### src/rtl/inst_prefetch_queue_pkg.sv
// ============================================================================
// inst_prefetch_queue_pkg : shared types and constants for the fetch queue
// Rev 1.0
// ============================================================================
`default_nettype none

package inst_prefetch_queue_pkg;

  localparam int              c_word_w     = 32;
  localparam int              c_ifq_depth  = 4;
  localparam logic [31:0]     c_start_adrs = 32'h0000_1000;

  typedef enum logic [1:0] {
    IFQ_IDLE  = 2'd0,
    IFQ_REQ   = 2'd1,
    IFQ_DRAIN = 2'd2
  } ifq_state_t;

  typedef struct packed {
    logic [c_word_w-1:0] pc;
    logic [c_word_w-1:0] inst;
  } ifq_entry_t;

  function automatic logic [c_word_w-1:0] word_align(input logic [c_word_w-1:0] adrs);
    return adrs & ~32'h0000_0003;
  endfunction

endpackage

`default_nettype wire

### src/rtl/inst_prefetch_queue_if.sv
// ============================================================================
// inst_prefetch_queue_if : redirect, memory fetch and CPU delivery signals
// Rev 1.0
// ============================================================================
`default_nettype none

interface inst_prefetch_queue_if;
  import inst_prefetch_queue_pkg::*;

  logic                redirect;
  logic [c_word_w-1:0] redirect_pc;
  logic                mem_req;
  logic [c_word_w-1:0] mem_adrs;
  logic                mem_ack;
  logic [c_word_w-1:0] mem_rdata;
  logic                inst_valid;
  logic [c_word_w-1:0] inst;
  logic [c_word_w-1:0] inst_pc;
  logic                inst_ready;

  // master is the prefetch queue itself
  modport master (
    input  redirect, redirect_pc, mem_ack, mem_rdata, inst_ready,
    output mem_req, mem_adrs, inst_valid, inst, inst_pc
  );

  modport slave (
    output redirect, redirect_pc, mem_ack, mem_rdata, inst_ready,
    input  mem_req, mem_adrs, inst_valid, inst, inst_pc
  );

endinterface

`default_nettype wire

### src/rtl/inst_prefetch_queue_fifo.sv
// ============================================================================
// inst_prefetch_queue_fifo : first-word-fall-through {pc,inst} queue with flush
// Rev 1.0
// ============================================================================
`default_nettype none

module inst_prefetch_queue_fifo
  import inst_prefetch_queue_pkg::*;
#(
  parameter  int DEPTH = c_ifq_depth,
  localparam int PTR_W = $clog2(DEPTH),
  localparam int CNT_W = PTR_W + 1
) (
  input  wire logic             clk_cpu,
  input  wire logic             reset,
  input  wire logic             i_push,
  input  ifq_entry_t            i_push_data,
  input  wire logic             i_pop,
  input  wire logic             i_flush,
  output ifq_entry_t            o_head,
  output logic                  o_head_valid,
  output logic [CNT_W-1:0]      o_count
);

  ifq_entry_t        r_mem [DEPTH];
  logic [PTR_W-1:0]  r_wr_ptr;
  logic [PTR_W-1:0]  r_rd_ptr;
  logic [CNT_W-1:0]  r_count;
  logic              w_pop;

  assign w_pop = i_pop && (r_count != '0);

  // flush outranks a same-cycle push or pop
  always_ff @(posedge clk_cpu or posedge reset) begin
    if (reset) begin
      r_wr_ptr <= '0;
      r_rd_ptr <= '0;
      r_count  <= '0;
      for (int i = 0; i < DEPTH; i++) begin
        r_mem[i] <= '0;
      end
    end else if (i_flush) begin
      r_wr_ptr <= '0;
      r_rd_ptr <= '0;
      r_count  <= '0;
    end else begin
      if (i_push) begin
        r_mem[r_wr_ptr] <= i_push_data;
        r_wr_ptr        <= r_wr_ptr + PTR_W'(1);
      end
      if (w_pop) begin
        r_rd_ptr <= r_rd_ptr + PTR_W'(1);
      end
      r_count <= r_count + CNT_W'(i_push) - CNT_W'(w_pop);
    end
  end

  assign o_head       = r_mem[r_rd_ptr];
  assign o_head_valid = (r_count != '0);
  assign o_count      = r_count;

endmodule

`default_nettype wire

### src/rtl/inst_prefetch_queue.sv
// ============================================================================
// inst_prefetch_queue : sequential instruction fetcher feeding a flushable queue
// Rev 1.0
// ============================================================================
`default_nettype none

module inst_prefetch_queue
  import inst_prefetch_queue_pkg::*;
#(
  parameter int                  DEPTH      = c_ifq_depth,
  parameter logic [c_word_w-1:0] START_ADRS = c_start_adrs
) (
  input  wire logic              clk_cpu,
  input  wire logic              reset,
  inst_prefetch_queue_if.master  bus
);

  localparam int CNT_W = $clog2(DEPTH) + 1;

  ifq_state_t           r_state;
  logic                 r_mem_req;
  logic [c_word_w-1:0]  r_mem_adrs;
  logic [c_word_w-1:0]  r_fpc;

  logic [CNT_W-1:0]     w_count;
  logic                 w_room;
  logic                 w_push;
  logic                 w_pop;
  logic                 w_head_valid;
  ifq_entry_t           w_head;
  ifq_entry_t           w_push_data;
  logic [c_word_w-1:0]  w_redirect_pc;

  assign w_redirect_pc = word_align(bus.redirect_pc);
  assign w_room        = (w_count < CNT_W'(DEPTH));
  assign w_push        = (r_state == IFQ_REQ) && bus.mem_ack && !bus.redirect;
  assign w_pop         = w_head_valid && bus.inst_ready;
  assign w_push_data   = '{pc: r_fpc, inst: bus.mem_rdata};

  inst_prefetch_queue_fifo #(
    .DEPTH        (DEPTH)
  ) u_fifo (
    .clk_cpu      (clk_cpu),
    .reset        (reset),
    .i_push       (w_push),
    .i_push_data  (w_push_data),
    .i_pop        (w_pop),
    .i_flush      (bus.redirect),
    .o_head       (w_head),
    .o_head_valid (w_head_valid),
    .o_count      (w_count)
  );

  // mem_adrs is only loaded on entry to REQ, so it stays put through REQ and DRAIN
  always_ff @(posedge clk_cpu or posedge reset) begin
    if (reset) begin
      r_state    <= IFQ_IDLE;
      r_mem_req  <= 1'b0;
      r_mem_adrs <= START_ADRS;
      r_fpc      <= START_ADRS;
    end else begin
      if (bus.redirect) begin
        r_fpc <= w_redirect_pc;
      end
      case (r_state)
        IFQ_IDLE: begin
          if (!bus.redirect && w_room) begin
            r_state    <= IFQ_REQ;
            r_mem_req  <= 1'b1;
            r_mem_adrs <= r_fpc;
          end
        end
        IFQ_REQ: begin
          if (bus.mem_ack) begin
            r_state   <= IFQ_IDLE;
            r_mem_req <= 1'b0;
            if (!bus.redirect) begin
              r_fpc <= r_fpc + 32'd4;
            end
          end else if (bus.redirect) begin
            r_state <= IFQ_DRAIN;
          end
        end
        IFQ_DRAIN: begin
          if (bus.mem_ack) begin
            r_state   <= IFQ_IDLE;
            r_mem_req <= 1'b0;
          end
        end
        default: begin
          r_state   <= IFQ_IDLE;
          r_mem_req <= 1'b0;
        end
      endcase
    end
  end

  assign bus.mem_req    = r_mem_req;
  assign bus.mem_adrs   = r_mem_adrs;
  assign bus.inst_valid = w_head_valid;
  assign bus.inst       = w_head.inst;
  assign bus.inst_pc    = w_head.pc;

endmodule

`default_nettype wire
### src/flat_wrapper.sv
// flat-port wrapper written by rule: the top's interface ports become plain ports
module inst_prefetch_queue_flat import inst_prefetch_queue_pkg::*;
#(
  parameter int                  DEPTH      = c_ifq_depth,
  parameter logic [c_word_w-1:0] START_ADRS = c_start_adrs
)
  (clk_cpu, reset, bus_redirect, bus_redirect_pc, bus_mem_ack, bus_mem_rdata, bus_inst_ready, bus_mem_req, bus_mem_adrs, bus_inst_valid, bus_inst, bus_inst_pc);
  inst_prefetch_queue_if bus_i ();
  input  wire logic clk_cpu;
  input  wire logic reset;
  input wire logic [$bits(bus_i.redirect)-1:0] bus_redirect;
  input wire logic [$bits(bus_i.redirect_pc)-1:0] bus_redirect_pc;
  input wire logic [$bits(bus_i.mem_ack)-1:0] bus_mem_ack;
  input wire logic [$bits(bus_i.mem_rdata)-1:0] bus_mem_rdata;
  input wire logic [$bits(bus_i.inst_ready)-1:0] bus_inst_ready;
  output wire logic [$bits(bus_i.mem_req)-1:0] bus_mem_req;
  output wire logic [$bits(bus_i.mem_adrs)-1:0] bus_mem_adrs;
  output wire logic [$bits(bus_i.inst_valid)-1:0] bus_inst_valid;
  output wire logic [$bits(bus_i.inst)-1:0] bus_inst;
  output wire logic [$bits(bus_i.inst_pc)-1:0] bus_inst_pc;
  assign bus_i.redirect = bus_redirect;
  assign bus_i.redirect_pc = bus_redirect_pc;
  assign bus_i.mem_ack = bus_mem_ack;
  assign bus_i.mem_rdata = bus_mem_rdata;
  assign bus_i.inst_ready = bus_inst_ready;
  assign bus_mem_req = bus_i.mem_req;
  assign bus_mem_adrs = bus_i.mem_adrs;
  assign bus_inst_valid = bus_i.inst_valid;
  assign bus_inst = bus_i.inst;
  assign bus_inst_pc = bus_i.inst_pc;
  inst_prefetch_queue #(.DEPTH(DEPTH), .START_ADRS(START_ADRS)) u_core (.clk_cpu(clk_cpu), .reset(reset), .bus(bus_i));
endmodule
### config.mk
export PLATFORM = ihp-sg13g2
export DESIGN_NAME = inst_prefetch_queue_flat
export DESIGN_NICKNAME = d
export VERILOG_FILES = /design/src/rtl/inst_prefetch_queue_pkg.sv /design/src/rtl/inst_prefetch_queue_if.sv /design/src/rtl/inst_prefetch_queue_fifo.sv /design/src/rtl/inst_prefetch_queue.sv /design/src/flat_wrapper.sv
export SDC_FILE = /design/constraint.sdc
export NUM_CORES = 1
export LEC_CHECK = 0
export ABC_AREA = 0
export BUFFER_PORTS_ARGS = -buffer_cell sg13g2_buf_4
export CAP_MARGIN = 20
export CORE_MARGIN = 20
export CORE_UTILIZATION = 30
export CTS_BUF_LIST = sg13g2_buf_4 sg13g2_buf_8
export DETAILED_ROUTE_END_ITERATION = 6
export PLACE_DENSITY = 0.51
export SETUP_SLACK_MARGIN = 0.05
export SLEW_MARGIN = 20
export SYNTH_ARGS = -nofsm -noshare
export SYNTH_HDL_FRONTEND = slang
export SYNTH_SLANG_ARGS = --single-unit
### constraint.sdc
create_clock -name clk_cpu -period 6.29 [get_ports clk_cpu]
set_clock_uncertainty 0.1 [all_clocks]
set_input_delay 0.3145 -clock clk_cpu [delete_from_list [all_inputs] [get_ports clk_cpu]]
set_output_delay 0.3145 -clock clk_cpu [all_outputs]
set_load 0.05 [all_outputs]
* Word-level counts from Yosys, hierarchy flattened
Index checks and enable logic that the tools add are counted.
W data, S select, Z words.
** Word-level totals
- Register bits after elaboration :: 330
- Input bits :: 69
- Output and inout bits :: 98
- Logic and storage cells :: 72
** Cells by class
- Add/sub/neg operators :: 5
- Order comparisons :: 4
- Equal/unequal tests :: 6
- Mux-type cells :: 23
- Bitwise gates (word level) :: 3
- Reductions and logical operators :: 16
** Operator list (number)
- $bwmux W256 :: 1
- $mux W64 :: 3
- $bmux W64 S2 :: 1
- $demux W64 S2 :: 1
- $mux W32 :: 4
- $add A32 B3 Y32 const B :: 1
- $mux W2 :: 8
- $ge A3 B3 Y1 const B :: 2
- $logic_and A1 B1 Y1 :: 6
- $not A2 Y3 :: 2
- $pmux W2 S3 :: 1
- $reduce_and A2 Y1 :: 3
- $add A2 B1 Y2 const B :: 2
- $ne A2 B1 Y1 const B :: 2
- $reduce_bool A2 Y1 :: 2
- $add A3 B1 Y3 :: 1
- $lt A3 B1 Y1 const B :: 1
- $lt A3 B3 Y1 const B :: 1
- $mux W3 :: 1
- $ne A3 B3 Y1 const B :: 1
- $reduce_and A3 Y1 :: 1
- $reduce_bool A3 Y1 :: 1
- $sub A3 B1 Y3 :: 1
- $eq A2 B1 Y1 const B :: 1
- 8 further kinds :: 9

* Logic depth before layout (Yosys ltp)
Gate-level depths: netlist of the first run.
- Depth after elaboration :: 6
- Gate-level depth with buffers :: 10
- Gate-level depth less buffers :: 5

* Hierarchy
Synthesis of the first run repeated with hierarchy kept, for this count alone.
** Second synthesis, totals
- Cell total of the unflattened synthesis :: 968
- Area total of the unflattened synthesis :: 27664.2 µm²
** By module, submodules not included
- inst_prefetch_queue_fifo :: times used 1, cells an instance 673, area each 21796.4 µm², sequential area each 12884.1 µm²
- inst_prefetch_queue :: times used 1, cells an instance 295, area each 5867.8 µm², sequential area each 3282.2 µm²

* Worst setup path before layout of the first run
OpenSTA, ideal clock, no wires.
- Path type :: register -> output
- Start point :: reg u_core.u_fifo.r_rd_ptr[0]
- End point :: out bus_inst[13]
- Arrival time :: 1.044 ns
- Data required time :: 5.875 ns
- Slack :: 4.832 ns
- Stages on the path, launching flop included :: 5
- Buffers on the path :: 3
- Cell sequence :: dfrbpq_1 -> buf_1 -> buf_2 -> buf_2 -> mux4_1
** Between the ends
- Word-level cells in the longest chain between the ends :: 4
** RTL lines
- start: declaration :: RTL line inst_prefetch_queue_fifo.sv:27 : logic [PTR_W-1:0] r_rd_ptr;
- start signal: assignment :: RTL line inst_prefetch_queue_fifo.sv:52 : r_rd_ptr <= r_rd_ptr + PTR_W'(1);
- $not A2 Y3 (not written as such) :: RTL line inst_prefetch_queue_fifo.sv:58 : assign o_head = r_mem[r_rd_ptr];
- $bmux W64 S2 :: RTL line inst_prefetch_queue_fifo.sv:58
- $mux W64 (not written as such) (2 in series) :: RTL line inst_prefetch_queue_fifo.sv:58
- end: declaration :: RTL line flat_wrapper.sv:19 : output wire logic [$bits(bus_i.inst)-1:0] bus_inst;
Every way passes these cells. The select of a mux whose other input is x is not followed.

* Final worst setup path of the first run
- Start point :: reg u_core.u_fifo.r_rd_ptr[0]
- End point :: out bus_inst_pc[25]
** Between the ends
- Word-level cells in the longest chain between the ends :: 4
** RTL lines
- $not A2 Y3 (not written as such) :: RTL line inst_prefetch_queue_fifo.sv:58
- $bmux W64 S2 :: RTL line inst_prefetch_queue_fifo.sv:58
- $mux W64 (not written as such) (2 in series) :: RTL line inst_prefetch_queue_fifo.sv:58
- end: declaration :: RTL line flat_wrapper.sv:20 : output wire logic [$bits(bus_i.inst_pc)-1:0] bus_inst_pc;
Every way passes these cells. The select of a mux whose other input is x is not followed.

==> impl_metrics.csv, run 1 <==
group,metric,value,unit
die,taps,0,
yosys,synth_mux_area_share,28.1,%
yosys,yosys.area_share.simple,4.18,%
worst_setup_path,worstPathRequired,5.88,ns
drt,drc,0,
drt,ant_nets,0,
clock_network,htree_num_levels,3,
sta,worst_slew_pin_slew,1.25,ns
cells_and_area,drive_gt1_share,19.2,%
pwr,power_leakage,3830,nW
yosys,synth_area_leaders,"dfrbpq_1, mux2_1, mux4_1",
sta,drv_fanout,0,
sta,fin_crit,2.56,ns
clock_network,cts_setup_buffers,0,
sta,rsz0062_at_grt,"no",
global_route,grt_max_degree,9,
global_route,grt_pass1_wl,77600,µm
pwr,ir_drop,1.59,mV
sta,fin_crit_sh,40.7,%
worst_setup_path,setup.worst_path.end_class,"output port",
global_route,overflow,0,
sta,finalSetupViolCount,0,
yosys,synthXorXnorAreaFrac,1.87,%
drt,drt-vias-per-instance,6.72,
clock_network,clkSinkCount,330,
worst_setup_path,path_class,"flop to output port",
pwr,internal_power,4.44,mW
pwr,power_per_cell_area,184,nW/µm²
worst_setup_path,crit_chain,"buf_1 -> buf_1 -> buf_1 -> mux4_1 -> buf_4",
sta,max_clock_freq,391,MHz
sta,maxSlewViolCount,0,
cells_and_area,areaGrowthSynthToFinish,13.2,%
drt,wire_per_inst,40.9,µm
yosys,synth_nets,1055,
yosys,yosys-top-cells-count,"dfrbpq_1, mux2_1, mux4_1, nand2_1, buf_1",
hold_path,hp-class,"input port to flop",
pwr,clkPwrFrac,21.6,%
yosys,yosysSeqAreaShare,59.6,%
drt,vias,8455,
clock_network,cts_resized,0,
clock_network,cts_hold_buf,0,
yosys,synth.top_cell.area_share,59.6,%
worst_setup_path,critPathArrivalTime,2.15,ns
sta,hold_viol_final,0,
worst_setup_path,slowest_stage,"buf_1",
yosys,yosysUniqueCellTypes,32,
yosys,synth_comb_area_leader,"multiplexers",
pwr,p_sw_share,21.5,%
pwr,pwr-share-comb,18.4,%
clock_network,cts_tree,"built",
place,globalplace.congestion,0.515,
yosys,yosysMostFrequentCell,"dfrbpq_1",
yosys,synth_largest_area_cell,"dfrbpq_1",
yosys,synth_compound_area_share,1.44,%
drt,dr.pass1.iters,4,
place,dp_hpwl,38500,µm
yosys,ys_seq_elements,330,
sta,fin_tns_setup,0,ns
die,core-area,88600,µm²
global_route,grt_usage,5.80,%
worst_setup_path,crit_top_cell,"buf_1",
worst_setup_path,cpPeakStageDelay,0.41,ns
clock_network,clock_latency,0.31,ns
die,num_rows,78,
global_route,antenna_found_initial,0,
pwr,switchingPower,1.22,mW
yosys,synth_flop_cell,"dfrbpq_1",
yosys,syn_area_per_cell,27.5,µm²
outcome,status,"finished, final reports clean",
die,dieHeight,341,µm
pwr,seqPwrFrac,60.0,%
clock_network,cts_buffers,52,
clock_network,clock-root-buffer,"buf_8",
cells_and_area,final_util,34.7,%
job,maxCapViolCount,0,
clock_network,clockBufferDepth,3,
die,initial_core_util,30.6,%
drt,drtIter0Drc,193,
drt,routed_wl,51500,µm
sta,slew_headroom,50.1,%
die,die_x,341,µm
die,io-pin-count,167,
cells_and_area,diodes,0,
worst_setup_path,startpoint_type,"flop",
die,die-area,116000,µm²
worst_setup_path,crit_path_max_fanout,8,
cells_and_area,nets,1318,
global_route,grt_pass1_vias,9812,
place,port_buffers,164,
yosys,syn_inst,986,
clock_network,clk_pin_slew,0.03,ns
yosys,syn-cell-area,27100,µm²
yosys,yosys_warnings,1,
## cell type report
| cell class | count | area, µm² |
|---|---|---|
| Sequential cell | 330 | 16200 |
| Clock inverter | 6 | 50.8 |
| Clock buffer | 57 | 1340 |
| Inverter | 12 | 65.3 |
| Timing Repair Buffer | 309 | 3430 |
| Fill cell | 5380 | 57900 |
| Multi-Input combinational cell | 544 | 9650 |
## worst max-delay path, delay by kind of cell, from the launching register on
family	cells	cell delay (ns)
muxes	1	0.35
buffers and inverters	4	1.21
DFF	1	0.27
## placed cells by master, fill, tap and decap left out, types with 13 or more instances in the layout
master and instances:
nand2_1 41, nor2_1 15, mux4_1 64, mux2_1 280, xor2_1 13, o21ai_1 33
xnor2_1 22, dfrbpq_1 330, buf_1 145, inv_1 14, buf_4 164, buf_8 57
## cell families after synthesis
kind of cell,after synthesis
buf+inv,112
xor+xnor,35
mux,349
flops,330
compound gates,43
simple gates,117
## registers in the layout, summed over array words and instances (netlist names)
signal                  cells
u_core.u_fifo.r_mem       256
u_core.bus.mem_adrs        32
u_core.r_fpc               32
u_core.u_fifo.o_count       3
u_core.r_state              2
u_core.u_fifo.r_rd_ptr      2
u_core.u_fifo.r_wr_ptr      2
u_core.bus.mem_req          1
## worst paths after layout
path | startpoint | end | slack [ns] | cells after the start
max in group asynchronous | reset | u_core.bus.mem_adrs[27]$_DFFE_PP0P_ | 4.22 | 9
max reg2reg | u_core.r_state[0]$_DFFE_PP0P_ | u_core.u_fifo.r_mem[11]$_DFFE_PP0P_ | 3.76 | 9
min reg2reg | u_core.u_fifo.r_mem[236]$_DFFE_PP0P_ | u_core.u_fifo.r_mem[236]$_DFFE_PP0P_ | 0.20 | 2
min | bus_mem_ack | u_core.r_state[1]$_DFFE_PP0P_ | 0.05 | 2
max | u_core.u_fifo.r_rd_ptr[0]$_DFFE_PP0P_ | bus_inst_pc[25] | 3.73 | 5
min in group asynchronous | reset | u_core.u_fifo.r_mem[213]$_DFFE_PP0P_ | 0.27 | 2
## metal layers
layer / global-route usage, % / vias to the layer above / wire length [µm]
Metal5: 0 / - / 0
Metal4: 0 / 0 / 61
Metal2: 12.8 / 4011 / 25600
Metal1: - / 4422 / -
Metal3: 10.6 / 22 / 25800
## power by group through the flow
stage / Sequential [mW] / Combinational (mW) / Clock, mW
finish: 3.40 / 1.04 / 1.22
global route: 3.42 / 1.12 / 1.32
CTS: 3.40 / 1.07 / 1.24
detailed placement: 3.43 / 1.07 / 0
global placement: 3.42 / 1.06 / 0
floorplan: 3.49 / 0.662 / 0
## metrics by stage
step           setup WS [ns]  power [mW]  cell area [µm²]  hold WS, ns  std cells
6_report                3.73        5.66            30700       0.0516       1258
5_1_grt                 3.48        5.85            30700      0.00307       1258
3_3_place_gp            3.54        4.48            29300        0.192       1195
4_1_cts                 3.61        5.71            30700      0.00936       1258
2_1_floorplan          0.108        4.15            27100        0.181        986
3_5_place_dp            3.52        4.49            29300        0.196       1195
Power figures use the tool's default switching activity.
==> inputs of run 2 (changes only) <==
ABC_AREA = 1   (was 0)
PLACE_DENSITY = 0.49   (was 0.51)
clock period = 2.66 ns   (was 6.29 ns; I/O delays follow)
==> run 2 against run 1 <==
Setup slack got worse by 3.2 ns. Highest routed layer unchanged. Power grew to 3.0 times the previous value. Worst hold slack got worse by 0.013 ns. Sequential power grew to 2.7 times the previous value. Cell area increased by 6.5%. Register-to-register slack lost 3.2 ns. Non-clock buffer count rose by 165. Synthesized cell count increased by 68%.
==> impl_metrics.csv, run 2 <==
group,metric,value,unit
yosys,synth_largest_area_cell,"dfrbpq_1",
yosys,yosys-top-cells-count,"nand2_1, dfrbpq_1, o21ai_1, a21oi_1, buf_1",
yosys,synth_nets,1730,
clock_network,clk_pin_slew,0.03,ns
clock_network,cts_setup_buffers,0,
pwr,ir_drop,8.43,mV
drt,wire_per_inst,29.6,µm
place,globalplace.congestion,0.503,
sta,drv_fanout,0,
yosys,yosysMostFrequentCell,"nand2_1",
worst_setup_path,rrSetupSlack,0.61,ns
clock_network,cts_buffers,51,
die,taps,0,
sta,max_clock_freq,476,MHz
worst_setup_path,path_class,"input port to flop",
hold_path,worstHoldEndpoint,"u_core.r_fpc[13]$_DFF_PP0_",
die,die-area,116000,µm²
die,initial_core_util,30.6,%
drt,vias,12714,
sta,fin_crit,2.10,ns
yosys,synthXorXnorAreaFrac,0.269,%
worst_setup_path,crit_path_max_fanout,8,
cells_and_area,nets,2133,
cells_and_area,top_register,"u_core.u_fifo.r_mem",
worst_setup_path,r2r-end,"u_core.u_fifo.r_mem[14]$_DFFE_PP0P_",
yosys,yosys.area_share.simple,16.2,%
yosys,ys_seq_elements,330,
hold_path,min_path_cells,4,
drt,wl_metal2,31000,µm
drt,drt-vias-per-instance,6.14,
clock_network,cts_tree,"built",
drt,metal4_length,393,µm
global_route,grt_pass1_vias,13662,
die,core-area,88300,µm²
die,die_x,340,µm
yosys,synth_comb_area_leader,"compound AO/OA/AOI/OAI gates",
yosys,yosysSeqAreaShare,59.9,%
yosys,synth_compound_area_share,18.3,%
yosys,synth_mux_area_share,0.0672,%
cells_and_area,areaGrowthSynthToFinish,21.1,%
place,dp_hpwl,46600,µm
clock_network,clock_latency,0.31,ns
job,maxCapViolCount,0,
clock_network,htree_num_levels,3,
worst_setup_path,critPathArrivalTime,2.18,ns
sta,fin_tns_setup,0,ns
pwr,power_per_cell_area,522,nW/µm²
yosys,yosys_warnings,1,
cells_and_area,fillers,5654,
drt,drtIter0Drc,446,
pwr,power_leakage,3650,nW
drt,routed-wl-metal3,29900,µm
worst_setup_path,worstPathRequired,2.74,ns
worst_setup_path,r2r-start,"u_core.r_state[0]$_DFFE_PP0P_",
drt,dr.pass1.iters,4,
cells_and_area,final_cell_mix,"nand2_1, dfrbpq_1, o21ai_1, buf_1, buf_4",
cells_and_area,final_common_cell,"nand2_1",
die,io-pin-count,167,
clock_network,clockBufferDepth,3,
die,dieHeight,340,µm
place,port_buffers,164,
global_route,grt_usage,6.87,%
yosys,syn_inst,1661,
die,num_rows,78,
worst_setup_path,startpoint_type,"input port",
drt,routed_wl,61300,µm
yosys,synth_flop_cell,"dfrbpq_1",
yosys,syn_area_per_cell,16.3,µm²
drt,ant_nets,0,
yosys,synth_area_leaders,"dfrbpq_1, nand2_1, o21ai_1",
cells_and_area,largest_reg_flops,256,
cells_and_area,fin_cells,2071,
yosys,synth.top_cell.area_share,59.9,%
sta,worst_slew_pin_slew,0.557,ns
sta,finalSetupViolCount,0,
clock_network,clkSinkCount,330,
global_route,grt_pass1_wl,94600,µm
place,dp_cells,1947,
drt,drc,0,
global_route,antenna_found_initial,0,
hold_path,hold_start,"bus_redirect",
yosys,syn-cell-area,27000,µm²
clock_network,clock-root-buffer,"buf_8",
worst_setup_path,setup.worst_path.end_class,"flop",
global_route,grt_max_degree,9,
cells_and_area,diodes,0,
hold_path,hp-class,"input port to flop",
sta,hold_viol_final,0,
sta,slew_headroom,77.8,%
yosys,yosysUniqueCellTypes,26,
outcome,status,"finished, final reports clean",
sta,rsz0062_at_grt,"no",
global_route,overflow,0,
cells_and_area,drive_gt1_share,11.6,%
worst_setup_path,reg2regPathDepth,8,
sta,fin_crit_sh,78.9,%
sta,maxSlewViolCount,0,
[run 2: worst max-delay path by stage]
| stage | slack, ns | endpoint | startpoint |
|---|---|---|---|
| after floorplan | 0.78 | u_core.bus.mem_adrs[0]$_DFFE_PP0P_ | reset |
| after global placement | 0.55 | u_core.u_fifo.r_mem[199]$_DFFE_PP0P_ | bus_mem_ack |
| after detailed placement | 0.58 | u_core.u_fifo.r_mem[222]$_DFFE_PP0P_ | bus_mem_ack |
| after CTS | 0.46 | bus_inst[9] | u_core.u_fifo.r_rd_ptr[1]$_DFFE_PP0P_ |
| after global routing | 0.32 | bus_inst[9] | u_core.u_fifo.r_rd_ptr[1]$_DFFE_PP0P_ |
| final | 0.56 | u_core.u_fifo.r_mem[14]$_DFFE_PP0P_ | bus_mem_ack |
[run 2: per-layer routing]
metal   vias to the layer above  GRT usage [%]  part of all wire [%]
Metal2                     5980           15.6                    51
Metal5                        -              0                     0
Metal4                        0              0                  0.64
Metal1                     6643              -                     -
Metal3                       91           12.2                    49
[run 2: worst max-delay path, stage by stage]
cell           delay [ns]
dlygate4sd3_1        0.35
buf_4                0.09
inv_1                0.04
nor3_1               0.10
inv_1                0.19
nor2_1               0.23
nand3_1              0.48
buf_2                0.26
buf_1                0.18
o21ai_1              0.11
[run 2: power breakdown]
group | total, mW | switching (mW) | internal [mW]
Sequential | 9.12 | 0.482 | 8.64
Combinational | 5.04 | 3.32 | 1.72
Clock | 2.91 | 1.30 | 1.61
Total | 17.1 | 5.10 | 12.0
[run 2: cell families after synthesis]
group,count (synthesis)
AOI/OAI and AO/OA,527
DFF,330
buffers and inverters,219
muxes,1
and+or+nand+nor,579
xor gates and xnor gates,5
[run 2: what timing repair did]
item,4_1_cts,5_1_grt
hold endpoints to repair,160,0
hold buffers,64,0
gates resized for setup,0,0
[run 2: layout make-up]
type / count / area (µm²) / area share, %
multi-input combinational: 1112 / 9400 / 28.7
inverter: 95 / 524 / 1.60
clock buffer: 58 / 1370 / 4.18
sequential: 330 / 16200 / 49.4
clock inverter: 2 / 12.7 / 0.0388
timing repair buffer: 474 / 5240 / 16.0
[run 2: per-stage QoR]
step	cell area (µm²)	power [mW]	setup WS [ns]	util (%)	hold WS (ns)
2_1_floorplan	27000	12.2	0.785	-	0.123
3_3_place_gp	30300	14.2	0.555	34.3	0.177
3_5_place_dp	30300	14.3	0.581	34.3	0.181
4_1_cts	32700	17.3	0.460	37.0	0.00530
5_1_grt	32700	17.9	0.321	37.0	0.00957
6_report	32700	17.1	0.561	37.0	0.0385
==> inputs of run 3 (changes only) <==
clock period = 2.2 ns   (was 2.66 ns; I/O delays follow)
==> run 3 against run 2 <==
Clock-buffer cell count decreased by 1. Via count about the same. Clock power increased by 20%. Wire length increased by 0.84%. Die area unchanged. Worst hold slack improved by 0.012 ns. Critical path type is now flop to flop. Largest cell class unchanged. Largest power group unchanged.
==> impl_metrics.csv, run 3 (synthesis gave the netlist of run 2 again) <==
group,metric,value,unit
outcome,status,"finished, final reports clean",
sta,fin_crit,1.92,ns
pwr,ir_drop,13.8,mV
cells_and_area,nets,2138,
drt,wire_per_inst,29.7,µm
cells_and_area,fin_cells,2077,
cells_and_area,drive_gt1_share,12.6,%
place,dp_cells,1951,
global_route,metal4_usage,0,%
cells_and_area,final_area,32900,µm²
clock_network,cts_resized,0,
pwr,switchingPower,6.17,mW
worst_setup_path,startpoint_type,"flop",
cells_and_area,largest_reg_flops,256,
worst_setup_path,r2r-start,"u_core.r_fpc[5]$_DFF_PP0_",
global_route,grt_pass1_wl,94000,µm
die,die-area,116000,µm²
drt,drtIter0Drc,443,
clock_network,htree_num_levels,3,
hold_path,hp-class,"input port to flop",
cells_and_area,final_cell_mix,"nand2_1, dfrbpq_1, o21ai_1, buf_1, buf_4",
sta,hold_viol_final,0,
drt,routed_wl,61800,µm
worst_setup_path,crit_path_max_fanout,7,
worst_setup_path,rrSetupSlack,0.28,ns
place,dpl_worst_slack,0.310,ns
clock_network,cts_buffers,51,
sta,max_clock_freq,520,MHz
pwr,pwr-share-comb,29.7,%
hold_path,worstHoldEndpoint,"u_core.u_fifo.r_rd_ptr[0]$_DFFE_PP0P_",
sta,setup_slack,0.276,ns
global_route,busiest_layer,"Metal2",
worst_setup_path,path_class,"flop to flop",
clock_network,clock-root-buffer,"buf_8",
worst_setup_path,setup.worst_path.end_class,"flop",
drt,dr.pass1.iters,5,
die,num_rows,78,
sta,holdWs,0.0501,ns
die,taps,0,
pwr,internal_power,14.5,mW
sta,drv_fanout,0,
die,dieHeight,340,µm
pwr,p_sw_share,29.9,%
worst_setup_path,worstPathRequired,2.29,ns
clock_network,clockBufferDepth,3,
pwr,p_total,20.6,mW
job,maxCapViolCount,0,
pwr,seqPwrFrac,53.5,%
clock_network,cts_setup_buffers,0,
cells_and_area,final_util,37.2,%
die,die_x,340,µm
pwr,power_leakage,3630,nW
place,placed_cell_area,30400,µm²
global_route,antenna_found_initial,0,
cells_and_area,top_register,"u_core.u_fifo.r_mem",
sta,maxSlewViolCount,0,
drt,drc,0,
global_route,use_metal2,15.4,%
hold_path,min_path_cells,3,
worst_setup_path,r2r-end,"u_core.r_fpc[31]$_DFF_PP0_",
cells_and_area,diodes,0,
place,port_buffers,164,
cells_and_area,final_common_cell,"nand2_1",
clock_network,cts_tree,"built",
clock_network,clkSinkCount,330,
global_route,grt_pass1_vias,13498,
place,globalplace.congestion,0.505,
drt,ant_nets,0,
place,dp_hpwl,46700,µm
global_route,grt_max_degree,9,
global_route,grt_usage,6.86,%
die,core-area,88300,µm²
cells_and_area,areaGrowthSynthToFinish,21.7,%
worst_setup_path,reg2regPathDepth,9,
pwr,clkPwrFrac,16.9,%
global_route,overflow,0,
die,io-pin-count,167,
clock_network,clk_pin_slew,0.03,ns
pwr,power_per_cell_area,628,nW/µm²
sta,slew_headroom,87.3,%
drt,drt-vias-per-instance,6.13,
clock_network,clock_latency,0.31,ns
hold_path,hold_start,"bus_redirect",
die,initial_core_util,30.6,%
sta,fin_crit_sh,87.4,%
sta,finalSetupViolCount,0,
worst_setup_path,critPathArrivalTime,2.01,ns
sta,fin_tns_setup,0,ns
drt,vias,12724,
sta,rsz0062_at_grt,"no",
sta,worst_slew_pin_slew,0.317,ns
global_route,metal3_usage,12.3,%
[run 3: power groups by stage]
stage          clock (mW)  combinational (mW)  sequential (mW)
5_1_grt              3.78                6.74             11.2
4_1_cts              3.55                6.28             11.0
3_5_place_dp            0                6.18             11.1
6_report             3.48                6.13             11.0
2_1_floorplan           0                3.39             11.3
3_3_place_gp            0                6.15             11.1
[run 3: final cells by class]
type	count	area, µm²
Clock buffer	57	1340
Clock inverter	4	25.4
Fill cell	5649	55500
Inverter	95	524
Multi-Input combinational cell	1112	9400
Sequential cell	330	16200
Timing Repair Buffer	479	5390
[run 3: worst max path at each step]
stage | to | slack (ns) | depth (start not counted) | from
2_1_floorplan | u_core.bus.mem_adrs[0]$_DFFE_PP0P_ | 0.35 | 1 | reset
3_3_place_gp | u_core.r_fpc[31]$_DFF_PP0_ | 0.31 | 9 | u_core.r_fpc[5]$_DFF_PP0_
3_5_place_dp | u_core.r_fpc[30]$_DFF_PP0_ | 0.31 | 10 | u_core.r_fpc[5]$_DFF_PP0_
4_1_cts | bus_inst[7] | 0.22 | 6 | u_core.u_fifo.r_rd_ptr[1]$_DFFE_PP0P_
5_1_grt | u_core.r_fpc[31]$_DFF_PP0_ | 0.05 | 10 | u_core.r_fpc[5]$_DFF_PP0_
6_report | u_core.r_fpc[31]$_DFF_PP0_ | 0.28 | 9 | u_core.r_fpc[5]$_DFF_PP0_
[run 3: layer usage]
layer   vias to the layer above  wire length [µm]
Metal4                        2               630
Metal2                     5936             30300
Metal3                      117             30900
Metal1                     6669                 -
Metal5                        -                 7
[run 3: critical path, cell delays in order, from the launching register on]
cell      delay [ns]
dfrbpq_1        0.20
nand3_1         0.16
nor2_2          0.10
nand4_1         0.22
nor3_2          0.18
nand4_1         0.27
nor3_2          0.29
nand4_1         0.16
nand2_1         0.07
nand2_1         0.05
[run 3: what timing repair did]
action / 4_1_cts / 5_1_grt
hold buffers: 65 / 0
setup endpoints to repair: 0 / 1
hold endpoints to repair: 166 / 0
